`config.mk`:
```
export PLATFORM = ihp-sg13g2
export DESIGN_NAME = instr_program_loader
export DESIGN_NICKNAME = d
export VERILOG_FILES = /design/src/rtl/isa_pkg.sv /design/src/rtl/instr_word_encoder.sv /design/src/rtl/instr_program_loader.sv
export SDC_FILE = /design/constraint.sdc
export NUM_CORES = 1
export LEC_CHECK = 0
export BUFFER_PORTS_ARGS = -buffer_cell sg13g2_buf_2
export CORE_MARGIN = 25
export CORE_UTILIZATION = 53
export DETAILED_ROUTE_END_ITERATION = 8
export GPL_ROUTABILITY_DRIVEN = 1
export PLACE_DENSITY = 0.94
export SLEW_MARGIN = 10
export SYNTH_ARGS = -nofsm -noshare
export SYNTH_HDL_FRONTEND = slang
export SYNTH_SLANG_ARGS = --single-unit
```
`constraint.sdc`:
```
create_clock -name Clk -period 1.55 [get_ports Clk]
set_input_delay 0.2325 -clock Clk [delete_from_list [all_inputs] [get_ports Clk]]
set_output_delay 0.2325 -clock Clk [all_outputs]
set_load 0.01 [all_outputs]
```
`src/rtl/isa_pkg.sv`:
```
// Shared ISA definitions: opcode fields, loader request ops, loader states.
// Later Decode logic imports these same constants.
package isa_pkg;

  localparam logic [3:0] OP_NOOP  = 4'd0;
  localparam logic [3:0] OP_STORE = 4'd1;
  localparam logic [3:0] OP_LOAD  = 4'd2;
  localparam logic [3:0] OP_ADD   = 4'd3;
  localparam logic [3:0] OP_SUB   = 4'd4;
  localparam logic [3:0] OP_HALT  = 4'd5;

  localparam logic [15:0] HALT_WORD = 16'h5000;

  typedef enum logic [2:0] {
    REQ_NOOP  = 3'd0,
    REQ_STORE = 3'd1,
    REQ_LOAD  = 3'd2,
    REQ_ADD   = 3'd3,
    REQ_SUB   = 3'd4,
    REQ_HALT  = 3'd5
  } req_op_e;

  typedef enum logic [2:0] {
    S_IDLE   = 3'd0,
    S_LOAD   = 3'd1,
    S_APPEND = 3'd2,
    S_RUN    = 3'd3,
    S_ERR    = 3'd4
  } ld_state_e;

endpackage

```
`src/rtl/instr_word_encoder.sv`:
```
// Combinational encoder: request op + fields -> 16-bit instruction word.
// Fields an opcode does not use stay 0; op codes 6 and 7 flag illegal.
module instr_word_encoder
  import isa_pkg::*;
(
  input  logic [2:0]  i_op,
  input  logic [3:0]  i_ra,
  input  logic [3:0]  i_rb,
  input  logic [3:0]  i_rw,
  input  logic [7:0]  i_daddr,
  output logic [15:0] o_word,
  output logic        o_illegal
);

  always_comb begin
    o_word    = 16'h0000;
    o_illegal = 1'b0;
    case (i_op)
      REQ_NOOP:  o_word = {OP_NOOP, 12'h000};
      REQ_STORE: o_word = {OP_STORE, i_ra, i_daddr};
      REQ_LOAD:  o_word = {OP_LOAD, i_daddr, i_rw};
      REQ_ADD:   o_word = {OP_ADD, i_ra, i_rb, i_rw};
      REQ_SUB:   o_word = {OP_SUB, i_ra, i_rb, i_rw};
      REQ_HALT:  o_word = HALT_WORD;
      default:   o_illegal = 1'b1;
    endcase
  end

endmodule

```
`src/rtl/instr_program_loader.sv`:
```
// Streams encoded instructions into instruction memory while holding the
// processor in reset, then releases it (optionally appending a HALT).
module instr_program_loader
  import isa_pkg::*;
#(
  parameter int unsigned IADDR_W   = 7,
  parameter int unsigned FILL_HALT = 1
) (
  input  logic               Clk,
  input  logic               Rst,
  input  logic               Load_start,
  input  logic               In_valid,
  output logic               In_ready,
  input  logic               In_last,
  input  logic [2:0]         In_op,
  input  logic [3:0]         In_ra,
  input  logic [3:0]         In_rb,
  input  logic [3:0]         In_rw,
  input  logic [7:0]         In_daddr,
  output logic               I_wr,
  output logic [IADDR_W-1:0] I_addr,
  output logic [15:0]        I_data,
  output logic               Cpu_rst_n,
  output logic               Done,
  output logic               Err,
  output logic [IADDR_W:0]   Word_cnt
);

  localparam int unsigned CNT_W = IADDR_W + 1;
  localparam logic [CNT_W-1:0] LAST_ADDR = CNT_W'((1 << IADDR_W) - 1);

  ld_state_e          r_state;
  logic               r_in_ready;
  logic               r_wr;
  logic [IADDR_W-1:0] r_addr;
  logic [15:0]        r_data;
  logic               r_cpu_rst_n;
  logic               r_done;
  logic               r_err;
  logic [CNT_W-1:0]   r_cnt;

  logic [15:0] w_word;
  logic        w_illegal;
  logic        w_accept;
  logic        w_full;
  logic        w_need_append;

  instr_word_encoder u_enc (
    .i_op      (In_op),
    .i_ra      (In_ra),
    .i_rb      (In_rb),
    .i_rw      (In_rw),
    .i_daddr   (In_daddr),
    .o_word    (w_word),
    .o_illegal (w_illegal)
  );

  // The word counter doubles as the write address since only legal beats write.
  assign w_accept      = In_valid & r_in_ready;
  assign w_full        = (r_cnt == LAST_ADDR);
  assign w_need_append = (FILL_HALT != 0) && (w_word != HALT_WORD);

  always_ff @(posedge Clk or posedge Rst) begin
    if (Rst) begin
      r_state     <= S_IDLE;
      r_in_ready  <= 1'b0;
      r_wr        <= 1'b0;
      r_addr      <= '0;
      r_data      <= 16'h0000;
      r_cpu_rst_n <= 1'b0;
      r_done      <= 1'b0;
      r_err       <= 1'b0;
      r_cnt       <= '0;
    end else begin
      r_wr <= 1'b0;
      case (r_state)
        S_IDLE, S_RUN, S_ERR: begin
          if (Load_start) begin
            r_state     <= S_LOAD;
            r_in_ready  <= 1'b1;
            r_cnt       <= '0;
            r_done      <= 1'b0;
            r_err       <= 1'b0;
            r_cpu_rst_n <= 1'b0;
          end
        end
        S_LOAD: begin
          if (w_accept) begin
            if (w_illegal) begin
              r_err <= 1'b1;
              if (In_last) begin
                r_state    <= S_ERR;
                r_in_ready <= 1'b0;
              end
            end else begin
              r_wr   <= 1'b1;
              r_addr <= IADDR_W'(r_cnt);
              r_data <= w_word;
              r_cnt  <= r_cnt + CNT_W'(1);
              if (In_last && w_need_append) begin
                r_in_ready <= 1'b0;
                if (w_full) begin
                  r_err   <= 1'b1;
                  r_state <= S_ERR;
                end else begin
                  r_state <= S_APPEND;
                end
              end else if (In_last) begin
                r_in_ready <= 1'b0;
                if (r_err) begin
                  r_state <= S_ERR;
                end else begin
                  r_state     <= S_RUN;
                  r_done      <= 1'b1;
                  r_cpu_rst_n <= 1'b1;
                end
              end else if (w_full) begin
                r_in_ready <= 1'b0;
                r_err      <= 1'b1;
                r_state    <= S_ERR;
              end
            end
          end
        end
        S_APPEND: begin
          r_wr   <= 1'b1;
          r_addr <= IADDR_W'(r_cnt);
          r_data <= HALT_WORD;
          r_cnt  <= r_cnt + CNT_W'(1);
          if (r_err) begin
            r_state <= S_ERR;
          end else begin
            r_state     <= S_RUN;
            r_done      <= 1'b1;
            r_cpu_rst_n <= 1'b1;
          end
        end
        default: r_state <= S_IDLE;
      endcase
    end
  end

  assign In_ready  = r_in_ready;
  assign I_wr      = r_wr;
  assign I_addr    = r_addr;
  assign I_data    = r_data;
  assign Cpu_rst_n = r_cpu_rst_n;
  assign Done      = r_done;
  assign Err       = r_err;
  assign Word_cnt  = r_cnt;

endmodule

```
* Yosys cells after proc, flatten, opt, wreduce, memory -nomap -nowiden
Cells that the tools add are included. W data, S select, Z words.
Storage, ports and cells: register bits after elaboration 39, word-level logic and storage cells 95
Cells by class: add/subtract/negate cells 1, equal/unequal tests 19, multiplexer cells 51, bitwise logic cells 1, reduce and logical (&&, ||, !) cells 14
Operators by type and width (number):
- $pmux W15 S5 | 1
- $mux W16 | 2
- $pmux W16 S2 | 1
- $mux W3 | 9
- $mux W1 | 25
- $mux W8 | 3
- $pmux W8 S3 | 1
- $ne A16 B15 Y1 const B | 1
- $mux W7 | 2
- $pmux W7 S2 | 1
- $eq A3 B2 Y1 const B | 4
- $reduce_and A4 Y1 | 3
- $ne A2 B2 Y1 const B | 5
- $eq A3 B3 Y1 const B | 3
- $pmux W3 S3 | 1
- $add A8 B1 Y8 const B | 1
- $eq A8 B7 Y1 const B | 1
- $ne A4 B4 Y1 const B | 2
- $eq A3 B1 Y1 const B | 2
- $logic_not A3 Y1 | 2
- $pmux W1 S2 | 3
- $pmux W1 S3 | 2
- $reduce_and A6 Y1 | 1
- $reduce_or A6 Y1 | 1
- other kinds (8) | 9

* Logic depth before layout (Yosys ltp)
Gate-level depths: netlist of run 1.
word-level depth 8, mapped depth 8, gate-level depth less buffers 6

* Hierarchy
A second synthesis of run 1 with hierarchy kept.
Unflattened totals: cells, all modules 261, area total of the unflattened synthesis 3994.9 um^2
Modules (own cells, without submodules):
- instr_program_loader | times used 1, cells each 200, area an instance 3334.8 um^2, seq. area each 1861.6 um^2
- instr_word_encoder | times used 1, cells each 61, area an instance 660.1 um^2, seq. area each 0.0 um^2

* Worst setup path before layout of run 1
OpenSTA, ideal clock, no wires.
path type flip-flop to flip-flop, from reg r_cnt[0], in the netlist Word_cnt[0], to reg r_err, in the netlist Err, library setup time 0.129 ns, arrival time 1.218 ns, slack 0.203 ns, stages on the path, launching flop included 7, buffers on the path 0, clock period less this slack 1.347 ns, path through dfrbpq_1 > and4_2 > nand4_1 > and2_1 > o21ai_1 > a221oi_1 > nor3_2
On the way: longest elaborated chain between the ends 7
Ends and longest elaborated chain:
- from (decl) | RTL line instr_program_loader.sv:40 | logic [CNT_W-1:0] r_cnt;
- from (signal assigned) | RTL line instr_program_loader.sv:99 | r_cnt <= r_cnt + CNT_W'(1);
- from (signal assigned) | RTL line instr_program_loader.sv:129 | r_cnt <= r_cnt + CNT_W'(1);
- $eq A8 B7 Y1 (*) | RTL line instr_program_loader.sv:60 | assign w_full = (r_cnt == LAST_ADDR);
- $mux W1 (*)
- $mux W1
- $mux W1 (*) (3 in a row)
- $pmux W1 S2 (*)
- to (signal assigned) | RTL line instr_program_loader.sv:72 | r_err <= 1'b0;
- to (signal assigned) | RTL line instr_program_loader.sv:83 | r_err <= 1'b0;
- to (signal assigned) | RTL line instr_program_loader.sv:90 | r_err <= 1'b1;
- to (decl) | RTL line instr_program_loader.sv:39 | logic r_err;
Every way passes the cells marked *; elsewhere a longest branch is shown, timed or not. The select of a mux whose other input is x is not followed. A chain may end at the register's enable or synchronous reset.

* Worst setup path in the final report of run 1
from reg r_state[0], to reg r_data[8], in the netlist I_data[8]
On the way: longest elaborated chain between the ends 3, elaborated cells on any way between the ends 7
Ends and longest elaborated chain:
- from (decl) | RTL line instr_program_loader.sv:32 | ld_state_e r_state;
- from (signal assigned) | RTL line instr_program_loader.sv:65 | r_state <= S_IDLE;
- from (signal assigned) | RTL line instr_program_loader.sv:79 | r_state <= S_LOAD;
- from (signal assigned) | RTL line instr_program_loader.sv:92 | r_state <= S_ERR;
- $eq A3 B1 Y1 / $eq A3 B2 Y1 (equally long branches) | RTL line instr_program_loader.sv:76 | case (r_state)
- $ne A2 B2 Y1 (no line) / $reduce_bool A2 Y1 (equally long branches)
- $reduce_and A3 Y1 (no line)
- to (signal assigned) | RTL line instr_program_loader.sv:98 | r_data <= w_word;
- to (decl) | RTL line instr_program_loader.sv:36 | logic [15:0] r_data;
Several ways; a longest one is shown, not always the timed one.

==> summary.md, run 1 <==
| Metric | Value |
|---|---|
| Status | finished clean |
| RSZ-0062 raised after global routing | no |
| Clock Tree Buf Depth | 2 |
| Compound-gate portion of the synthesized area | 20.88% |
| Reg2reg end | I_data[8] |
| Worst Path Buf+Inv | 2 |
| GPL Wtd Cong | 0.5751 |
| Area share of and/or/nand/nor cells after synthesis | 17.81% |
| Share of layout cells above drive strength 1 | 24.38% |
| Reg2reg start | r_state[0] |
| Register area share after synthesis | 49.15% |
| Main combinational cell family by area after synthesis | compound AO/OA/AOI/OAI gates |
| Fmax | 741.3 MHz |
| Setup TNS | 0 ps |
| Commonest non-fill, non-tap cells in the layout | 65 x buf_2, 37 x dfrbpq_1, 35 x o21ai_1 |
| Min Tclk post-route | 1349 ps |
| Reg2Reg Setup Slack | 200 ps |
| Slew HR | 85.65% |
| Max-slew violation count | 0 |
| Crit. End Element | flip-flop |
| Clk sinks | 37 |
| # Taps | 0 |
| GRT Util Overall | 6.593% |
| Chip width | 133.4 um |
| CP cell instances | nor2b_2 > nor2b_1 > and4_1 > buf_1 > a22oi_1 > inv_1 |
| Critical Path RT | 1650 ps |
| Switching power | 0.001061 W |
| Die Y | 133.4 um |
| Instance count on the critical path | 6 |
| DRC errors left | 0 |
| Switching part of the total | 29.30% |
| Core area | 6554 um^2 |
| First-pass GRT wire length | 13.01 mm |
| Pre-antenna DRT Iters | 4 |
| Max FO, Critical Path | 8 |
| Leakage | 153.1 nW |
| Worst Setup EP | I_data[8] |
| Slowest cell on the critical path | and4_1 |
| Post-synthesis mux area share | 5.953% |
| Pwr per Cell Area | 811.4 nW/um^2 |
| Largest net degree at the start of global routing | 9 |
| CTS tree | done |
| Clock-pin slew of the registers on the worst-case setup and hold paths | 40 ps |
| Port bufs | 62 |
| Peak supply drop | 6.811 mV |
| Fillcell total | 333 |
| WHS Path Cells | 3 |
| H-tree levels | 3 |
| Post-route cell area | 4462 um^2 |
| Setup crit start kind | flip-flop |
| Mapped Cells | 236 |
| Post-DP HPWL | 6.861 mm |
| Actual slew at the worst max-slew pin | 359.8 ps |
| Multi-input gate area | 1651 um^2 |
| Fin. Hold Viols | 0 |
| Gr ovfl total | 0 |
| Area Growth Syn to Fin | 20.95% |
| FP Rows | 21 |
| Ys Warns | 1 |
| Comb power frac | 33.5% |
| Mapped cell area | 3689 um^2 |
| R2R depth | 6 |
| Crit path DAT | 1450 ps |
| Initial Utilization | 56.28% |
| Max-cap viol count | 0 |
| Seq cells post-synth | 37 |
| Leading cell type in the layout, fill and taps excluded | buf_2 |
| Final wirelength | 8.582 mm |
| CP top delay family | simple AND/OR/NAND/NOR gates |
| Layout Nets | 347 |
| Hold_buf cts | 0 |
| Final setup fails | 0 |
| Slowest stage delay, CP | 270 ps |
| Clock power share | 12.0% |
| Antenna cells | 0 |
| Total number of vias | 2010 |
| Initial DRC Count | 154 |
| Flop pwr share | 54.4% |
| CP Class | reg2reg |
| Worst-Skew Late Latency | 220 ps |
| XOR/XNOR Fraction of Synth Area | 0% |
| Power Internal | 0.002559 W |
| Syn_nets | 264 |
| Routed WL per cell | 26.82 um |
| Clock root buffer master | buf_4 |
| ANT nets after route | 0 |
| CTS buffer count | 9 |
| Max-fanout violation count | 0 |
| Sequential cell area | 1813 um^2 |
| Final Skew | 5.964 ps |
| Tcrit/Tclk final | 87.04% |
| Die Area | 17800 um^2 |
| Initial antenna violation count | 0 |
| Placement Cell Area | 4295 um^2 |
| Worst min-delay path class | in2reg |
| I/O Pins | 64 |
| Avg Inst Size Synth | 15.63 um^2 |
| Cell variety after synth | 27 |
| DR vias/cell | 6.281 |
| Critical path launch point | r_state[0] |
| Vias in the first global route | 1934 |
-- registers in the layout, summed over array words and instances (netlist names) --
| register | flops |
|---|---|
| Cpu_rst_n | 1 |
| Err | 1 |
| I_addr | 7 |
| I_data | 15 |
| I_wr | 1 |
| In_ready | 1 |
| Word_cnt | 8 |
| r_state | 3 |
-- power by group through the flow --
stage          sequential (W)  clock [W]  combinational [W]
6_report              0.00197   0.000436            0.00121
5_1_grt               0.00201   0.000486            0.00134
4_1_cts               0.00197   0.000445            0.00120
3_5_place_dp          0.00198          0            0.00118
3_3_place_gp          0.00197          0            0.00116
2_1_floorplan         0.00201          0           0.000681
-- worst reg2reg max path: cells and delay by family (launching register included) --
kind,cells,stage delay [ps]
AO/OA/AOI/OAI,1,100
buffers and inverters,2,270
flip-flops,1,210
AND/OR/NAND/NOR,3,640
-- worst min-delay path by stage --
stage / startpoint / end
3_3_place_gp: I_addr[2] / I_addr[2]
5_1_grt: Load_start / r_state[0]
3_5_place_dp: I_addr[2] / I_addr[2]
6_report: Load_start / r_state[0]
4_1_cts: Load_start / r_state[0]
2_1_floorplan: I_addr[2] / I_addr[2]
-- routing by layer --
layer / wire length (um) / vias up / track usage [%] / share of wire (%)
Metal1: - / 1027 / - / -
Metal2: 4382 / 912 / 16.77 / 51
Metal3: 3926 / 69 / 10.34 / 46
Metal4: 267 / 2 / 0 / 3.1
Metal5: 5 / - / 0 / 0.058
-- cells in the mapped netlist --
| cell type | number | area share, % |
|---|---|---|
| a21o_1 | 3 | 1.0 |
| a21oi_1 | 11 | 2.7 |
| a221oi_1 | 3 | 1.2 |
| a22oi_1 | 25 | 7.4 |
| and2_1 | 3 | 0.74 |
| and4_1 | 1 | 0.39 |
| and4_2 | 1 | 0.44 |
| buf_1 | 9 | 1.8 |
| buf_2 | 2 | 0.49 |
| buf_4 | 2 | 0.79 |
| dfrbpq_1 | 37 | 49 |
| inv_1 | 20 | 3.0 |
| mux2_1 | 11 | 5.4 |
| mux2_2 | 1 | 0.54 |
| nand2_1 | 28 | 5.5 |
| nand2b_1 | 7 | 1.7 |
| nand3_1 | 6 | 1.5 |
| nand3b_1 | 1 | 0.34 |
| nand4_1 | 3 | 0.89 |
| nor2_1 | 8 | 1.6 |
| nor2b_1 | 14 | 3.4 |
| nor3_1 | 1 | 0.25 |
| nor3_2 | 1 | 0.44 |
| o21ai_1 | 35 | 8.6 |
| or2_1 | 1 | 0.25 |
| or3_1 | 1 | 0.34 |
| tielo | 1 | 0.20 |
-- stage by stage --
stage               total power [W]  hold WS, ps  setup slack (ps)  std cells  utilization, %
global placement           0.003124        273.3             204.9        306           65.53
floorplan                  0.002691        287.7             203.0        236               -
detailed placement         0.003168        277.4             148.6        306           65.53
global route               0.003833        252.9             74.36        320           68.08
finish                     0.003620        269.1             200.9        320           68.08
CTS                        0.003613        248.0             124.2        318           67.77
-- what timing repair did --
item / 4_1_cts / 5_1_grt
gates resized for setup: 0 / 1
endpoints found under the setup margin: 0 / 3
setup buffers: 0 / 2
-- cell type report --
| cell class | instances | share of cell area [%] |
|---|---|---|
| clock buffer | 9 | 2.928 |
| clock inverter | 3 | 0.3660 |
| inverter | 20 | 2.440 |
| multi-input combinational | 165 | 37.01 |
| sequential | 37 | 40.63 |
| tie | 1 | 0.1627 |
| timing repair buffer | 85 | 16.47 |
-- logic make-up (layout without fill, tap and decap cells) --
logic type,Yosys count,in the layout
buffers and inverters,33,117
other,1,1
AOI/OAI and AO/OA,77,77
muxes,12,12
DFF,37,37
and+or+nand+nor,76,76
Power figures use the tool's default switching activity.
==> run 2: changes to the inputs <==
- CORE_UTILIZATION: 53 -> 54
- SYNTH_HIERARCHICAL: not set -> 1
==> run 2 against run 1 <==
  * Combinational power is 19% lower
  * Via count rose by 5.5%
  * Die area up 3.9%
  * Cell area increased by 6.1%
  * Worst hold slack worse by 22 ps
  * Sequential cell count increased by 1
  * Non-clock buffer count increased by 2
  * Clock power decreased by 2%
  * Count of clock-buffer cells in the layout unchanged
  * Largest cell class is now multi-input gates
  * Largest power group unchanged
==> summary.md, run 2 <==
| Metric | Value |
|---|---|
| H-tree levels | 3 (unchanged) |
| Ys flop type | dfrbpq_1 |
| Vias in the first global route | 2032 (+5.1%) |
| Max reg flops | 16 (+1) |
| # resized after CTS | 0 (unchanged) |
| Setup crit start kind | flip-flop |
| Gr ovfl total | 0 (unchanged) |
| Hold_buf cts | 0 (unchanged) |
| Power Internal | 0.002398 W (-6.3%) |
| Initial antenna violation count | 0 (unchanged) |
| GPL Wtd Cong | 0.5509 (-4.2%) |
| Commonest non-fill, non-tap cells in the layout | 69 x buf_2, 50 x nand2_1, 39 x o21ai_1 |
| Crit. End Element | flip-flop |
| Post CTS Setup Buffer Count | 0 (unchanged) |
| Pwr per Cell Area | 699.4 nW/um^2 (-14%) |
| Final wirelength | 8.593 mm (+0.13%) |
| Initial DRC Count | 198 (+29%) |
| Slew HR | 76.36% (-9.3 points) |
| Clock Tree Buf Depth | 2 (unchanged) |
| FP Rows | 22 (+4.8%) |
| Antenna cells | 0 (unchanged) |
| Pre-antenna DRT Iters | 5 (+1) |
| Largest net degree at the start of global routing | 9 (unchanged) |
| Area Growth Syn to Fin | 18.48% |
| GRT Util Overall | 6.254% (-0.34 points) |
| Chip width | 136.0 um (+1.9%) |
| Die Area | 18500 um^2 (+3.9%) |
| RSZ-0062 raised after global routing | no |
| Comb power frac | 29.6% (-3.9 points) |
| CTS buffer count | 9 (unchanged) |
| Min Tclk post-route | 1334 ps (-15.54 ps) |
| Post-DP HPWL | 7.053 mm (+2.8%) |
| Max-fanout violation count | 0 (unchanged) |
| Switching part of the total | 27.57% (-1.7 points) |
| Worst-Skew Late Latency | 220 ps (about the same) |
| Mapped Cells | 261 (+11%) |
| Most frequent cells after synthesis | 50 x nand2_1, 39 x o21ai_1, 38 x dfrbpq_1 |
| Core area | 7105 um^2 (+8.4%) |
| Post-synthesis mux area share | 4.996% (-0.96 points) |
| Metal4 Wirelength | 313 um (+17%) |
| Final setup fails | 0 (unchanged) |
| Setup TNS | 0 ps (unchanged) |
| # Taps | 0 (unchanged) |
| Clock-pin slew of the registers on the worst-case setup and hold paths | 40 ps (about the same) |
| Crit path DAT | 1420 ps (-30 ps) |
| Main combinational cell family by area after synthesis | simple AND/OR/NAND/NOR gates |
| Clk sinks | 38 (+2.7%) |
| First-pass GRT wire length | 12.79 mm (-1.7%) |
| Max FO, Critical Path | 8 (unchanged) |
| DRC errors left | 0 (unchanged) |
| Share of layout cells above drive strength 1 | 24.50% (+0.12 points) |
| Top Layer Used | Metal5 |
| Max-slew violation count | 0 (unchanged) |
| Clock root buffer master | buf_4 |
| CP Class | reg2reg |
| Avg Inst Size Synth | 15.31 um^2 (-2.1%) |
| Leading cell type in the layout, fill and taps excluded | buf_2 |
| Compound-gate portion of the synthesized area | 15.16% (-5.7 points) |
| WL Metal3 | 3.895 mm (-0.79%) |
| CTS tree | done |
| Initial Utilization | 56.23% (about the same) |
| Mapped cell area | 3995 um^2 (+8.3%) |
| Critical Path RT | 1640 ps (about the same) |
| DR vias/cell | 6.112 (-2.7%) |
| Switching power | 0.0009127 W (-14%) |
| Clock power share | 12.9% (+0.9 points) |
| Actual slew at the worst max-slew pin | 592.6 ps (+232.8 ps) |
| Flop pwr share | 57.5% (+3.1 points) |
| Peak supply drop | 6.912 mV (+1.5%) |
| Total number of vias | 2121 (+5.5%) |
| Biggest area consumer among synthesized cells | dfrbpq_1 |
| Die Y | 136.0 um (+1.9%) |
| ANT nets after route | 0 (unchanged) |
| Ys Warns | 4 (+3) |
| Most frequent cell after synthesis | nand2_1 |
| Synth area leaders | dfrbpq_1 47%, nand2_1 9.1%, o21ai_1 8.9% |
| Worst min-delay path class | in2reg |
| Max-cap viol count | 0 (unchanged) |
| Cell variety after synth | 32 (+19%) |
| Leakage | 176.6 nW (+15%) |
| Fmax | 749.9 MHz (+1.2%) |
| Post-route cell area | 4734 um^2 (+6.1%) |
| Register area share after synthesis | 46.60% (-2.6 points) |
| Area share of and/or/nand/nor cells after synthesis | 27.21% (+9.4 points) |
| Status | finished clean |
| Final Skew | 2.475 ps (-3.490 ps) |
| Tcrit/Tclk final | 86.03% (-1.0 points) |
| Syn_nets | 289 (+9.5%) |
| XOR/XNOR Fraction of Synth Area | 0% (unchanged) |
| Seq cells post-synth | 38 (+2.7%) |
| Synth top area share | 46.60% (-2.6 points) |
| I/O Pins | 64 (unchanged) |
| Placement Cell Area | 4592 um^2 (+6.9%) |
| Metal2 wire length | 4.377 mm (-0.11%) |
| Layout Nets | 375 (+8.1%) |
| Routed WL per cell | 24.76 um (-7.7%) |
| Port bufs | 63 (+1.6%) |
| Fin. Hold Viols | 0 (unchanged) |
## run 2: cell types whose count changed in the layout (fill, tap and decap cells not counted), sizes merged, moves of 3 or more
cell	previous run	this run
inv	23	13
and2	3	6
nor2	8	12
nand2	28	50
nor4	0	6
nand3	6	22
a21oi	11	7
o21ai	35	39
a22oi	25	11
## run 2: critical path: stages (launching register included)
cell and delay [ps]:
dfrbpq_1 260, nor2b_1 290, and2_1 180, nor2_1 70, inv_2 100, buf_1 120
nand2_1 90, o21ai_1 100
## run 2: layout make-up
cell class / count / area, um^2
clock inverters: 2 / 10.89
repair buffers: 87 / 763.9
tie cells: 1 / 7.258
inverters: 11 / 67.13
flip-flops and latches: 38 / 1862
fillers: 358 / 2371
multi-input cells: 199 / 1892
clock buffers: 9 / 130.6
## run 2: final timing paths
kind                             from          end  slack (ps)  cells past startpoint
hold reg to reg             I_data[9]    I_data[9]         300                      2
max in group asynchronous         Rst    I_addr[5]         800                      4
setup / recovery           r_state[1]  Word_cnt[1]         220                      7
setup reg to reg           r_state[1]  Word_cnt[1]         220                      7
hold / removal             Load_start   r_state[0]         250                      3
min in group asynchronous         Rst    I_data[5]         350                      2
## run 2: power groups by stage
stage	logic (W)	registers, W	clock network [W]
2_1_floorplan	0.000545	0.00194	0
3_3_place_gp	0.000968	0.00191	0
3_5_place_dp	0.000990	0.00192	0
4_1_cts	0.000995	0.00190	0.000439
5_1_grt	0.00109	0.00193	0.000472
6_report	0.000981	0.00190	0.000428
## run 2: logic make-up after synthesis
kind of cell | after synthesis
simple gates | 126
compound gates | 62
flops | 38
buf+inv | 23
mux | 11
other cells | 1
## run 2: routing by layer
| metal | vias up | GRT usage [%] |
|---|---|---|
| Metal1 | 1118 | - |
| Metal2 | 935 | 15.99 |
| Metal3 | 66 | 9.706 |
| Metal4 | 2 | 0.05067 |
| Metal5 | - | 0 |
## run 2: metrics by stage
| step | utilization (%) | hold WS (ps) | cells | power, W | setup slack [ps] |
|---|---|---|---|---|---|
| global placement | 64.63 | 281.5 | 336 | 0.002878 | 47.05 |
| detailed placement | 64.63 | 285.9 | 336 | 0.002911 | 18.32 |
| CTS | 66.62 | 235.3 | 347 | 0.003337 | 226.7 |
| global route | 66.62 | 237.4 | 347 | 0.003497 | 102.1 |
| finish | 66.62 | 247.3 | 347 | 0.003311 | 216.5 |
| floorplan | - | 297.3 | 261 | 0.002487 | 164.4 |
==> run 3: changes to the inputs <==
==> constraint.sdc (replaced) <==
create_clock -name Clk -period 1.55 [get_ports Clk]
set_input_delay 0.465 -clock Clk [delete_from_list [all_inputs] [get_ports Clk]]
set_output_delay 0.465 -clock Clk [all_outputs]
set_load 0.01 [all_outputs]
==> run 3 against run 2 <==
  * Cell area grew 8.7%
  * Largest cell class unchanged
  * Register-to-register slack is essentially flat
  * Largest power group unchanged
  * Sequential share of layout area shrank 3.2 points
==> summary.md, run 3 (synthesis results as in run 2) <==
| Metric | Value |
|---|---|
| Leading cell type in the layout, fill and taps excluded | buf_2 |
| Peak supply drop | 21.29 mV (+210%) |
| Min Tclk post-route | 1535 ps (+201.3 ps) |
| Vias in the first global route | 2213 (+8.9%) |
| GRT Util Overall | 6.647% (+0.39 points) |
| Worst Setup EP | Cpu_rst_n |
| Max-slew violation count | 0 (unchanged) |
| Antenna cells | 0 (unchanged) |
| Layout Nets | 415 (+11%) |
| Clock Tree Buf Depth | 2 (unchanged) |
| Reg2Reg Setup Slack | 230 ps (about the same) |
| Fmax | 651.5 MHz (-13%) |
| Leakage | 150.3 nW (-15%) |
| Pwr per Cell Area | 665.1 nW/um^2 (-4.9%) |
| CTS buffer count | 9 (unchanged) |
| Max-cap viol count | 0 (unchanged) |
| Die Area | 18500 um^2 (unchanged) |
| Worst-Skew Late Latency | 220 ps (about the same) |
| Initial Utilization | 56.23% (unchanged) |
| Initial DRC Count | 219 (+11%) |
| Max reg flops | 16 (unchanged) |
| Final Skew | 3.900 ps (+1.425 ps) |
| Crit. End Element | flip-flop |
| Post-Place Cells | 372 (+11%) |
| Hold_buf cts | 0 (unchanged) |
| Fin. Hold Viols | 0 (unchanged) |
| Power, Total | 0.003424 W (+3.4%) |
| Clock root buffer master | buf_4 |
| Area Growth Syn to Fin | 28.84% |
| Chip width | 136.0 um (unchanged) |
| Status | finished clean |
| DR vias/cell | 6.090 (-0.36%) |
| Final setup fails | 0 (unchanged) |
| Reg2reg start | r_state[1] |
| Reg2reg end | Cpu_rst_n |
| WHS Path Cells | 2 (-1) |
| Clock-pin slew of the registers on the worst-case setup and hold paths | 40 ps (about the same) |
| Pre-antenna DRT Iters | 4 (-1) |
| Crit path DAT | 1610 ps (+190 ps) |
| Post-route insts no fill | 387 (+12%) |
| Critical path launch point | In_op[1] |
| Commonest non-fill, non-tap cells in the layout | 69 x buf_2, 51 x buf_1, 50 x nand2_1 |
| Port bufs | 63 (unchanged) |
| Critical Path RT | 1620 ps (-20 ps) |
| I/O Pins | 64 (unchanged) |
| H-tree levels | 3 (unchanged) |
| # Taps | 0 (unchanged) |
| Setup ws final | 15.18 ps (-201.3 ps) |
| First-pass GRT wire length | 13.83 mm (+8.1%) |
| Worst min-delay path class | reg2reg |
| Share of layout cells above drive strength 1 | 25.06% (+0.57 points) |
| GPL Wtd Cong | 0.5412 (-1.8%) |
| CTS tree | done |
| Slew HR | 76.76% (+0.40 points) |
| Clk sinks | 38 (unchanged) |
| Total number of vias | 2357 (+11%) |
| Actual slew at the worst max-slew pin | 582.6 ps (-10.01 ps) |
| Setup crit start kind | input pin |
| Initial antenna violation count | 0 (unchanged) |
| R2R depth | 7 (unchanged) |
| Max-fanout violation count | 0 (unchanged) |
| Largest net degree at the start of global routing | 9 (unchanged) |
| Post-Route Utilization | 72.45% (+5.8 points) |
| Die Y | 136.0 um (unchanged) |
| ANT nets after route | 0 (unchanged) |
| Gr ovfl total | 0 (unchanged) |
| DRC errors left | 0 (unchanged) |
| Routed WL per cell | 24.32 um (-1.8%) |
| Tcrit/Tclk final | 99.02% (+13 points) |
| Final wirelength | 9.410 mm (+9.5%) |
| Max FO, Critical Path | 8 (unchanged) |
| CP Class | in2reg |
| Post-DP HPWL | 7.571 mm (+7.3%) |
| Core area | 7105 um^2 (unchanged) |
| Fillcell total | 353 (-1.4%) |
| FP Rows | 22 (unchanged) |
| Worst slack, placed | -285.3 ps (-303.6 ps) |
-- run 3: cell count changes in the layout (fill, tap and decap cells not counted) --
| cell | previous run | this run |
|---|---|---|
| a21oi_1 | 7 | 6 |
| a21oi_2 | 0 | 1 |
| buf_1 | 17 | 51 |
| buf_4 | 10 | 13 |
| buf_8 | 0 | 3 |
| nor2b_1 | 10 | 9 |
| nor2b_2 | 2 | 3 |
| nor4_1 | 5 | 1 |
| nor4_2 | 1 | 5 |
-- run 3: power by group --
part	internal, W	switching, W	total (W)
clock network	0.000216	0.000209	0.000426
registers	0.00176	0.000147	0.00190
logic	0.000491	0.000605	0.00110
-- run 3: repair_timing --
item                                    CTS  global route
pin swaps                                 0            12
setup buffers                             0             4
gates resized for setup                   2            10
endpoints found under the setup margin    4             4
-- run 3: final cells by class --
class / instances / area [um^2] / share of cell area (%)
inverters: 11 / 67.13 / 1.304
flip-flops and latches: 38 / 1862 / 36.16
repair buffers: 127 / 1125 / 21.85
clock inverters: 2 / 10.89 / 0.2115
clock buffers: 9 / 130.6 / 2.538
tie cells: 1 / 7.258 / 0.1410
multi-input cells: 199 / 1945 / 37.79
-- run 3: worst min-delay path by stage --
stage / startpoint / end / slack, ps
2_1_floorplan: I_data[0] / I_data[0] / 300
3_3_place_gp: I_data[0] / I_data[0] / 280
3_5_place_dp: I_data[7] / I_data[7] / 290
4_1_cts: I_data[6] / I_data[6] / 300
5_1_grt: I_data[2] / I_data[2] / 310
6_report: I_data[6] / I_data[6] / 300
-- run 3: critical path, cell delays in order --
cell and delay (ps):
buf_2 80, nor2b_2 130, buf_4 100, nand2_1 40, nand3_1 140, nor4_2 150, and4_1 210, buf_2 110
a21oi_2 60, o21ai_1 120
-- run 3: per-stage QoR --
step / setup TNS [ps] / hold slack (ps) / instance area, um^2
finish: 0 / 295.0 / 5147
global route: -69.18 / 307.9 / 5147
CTS: 0 / 298.0 / 5053
detailed placement: -2348 / 286.4 / 4899
global placement: -775.3 / 283.9 / 4899
floorplan: -48.65 / 297.3 / 4017
-- run 3: metal layers --
| layer | vias to the layer above | global-route usage [%] | wire (um) |
|---|---|---|---|
| Metal5 | - | 0 | 17 |
| Metal3 | 118 | 9.843 | 3903 |
| Metal1 | 1199 | - | - |
| Metal2 | 1038 | 17.61 | 4898 |
| Metal4 | 2 | 0.05067 | 590 |
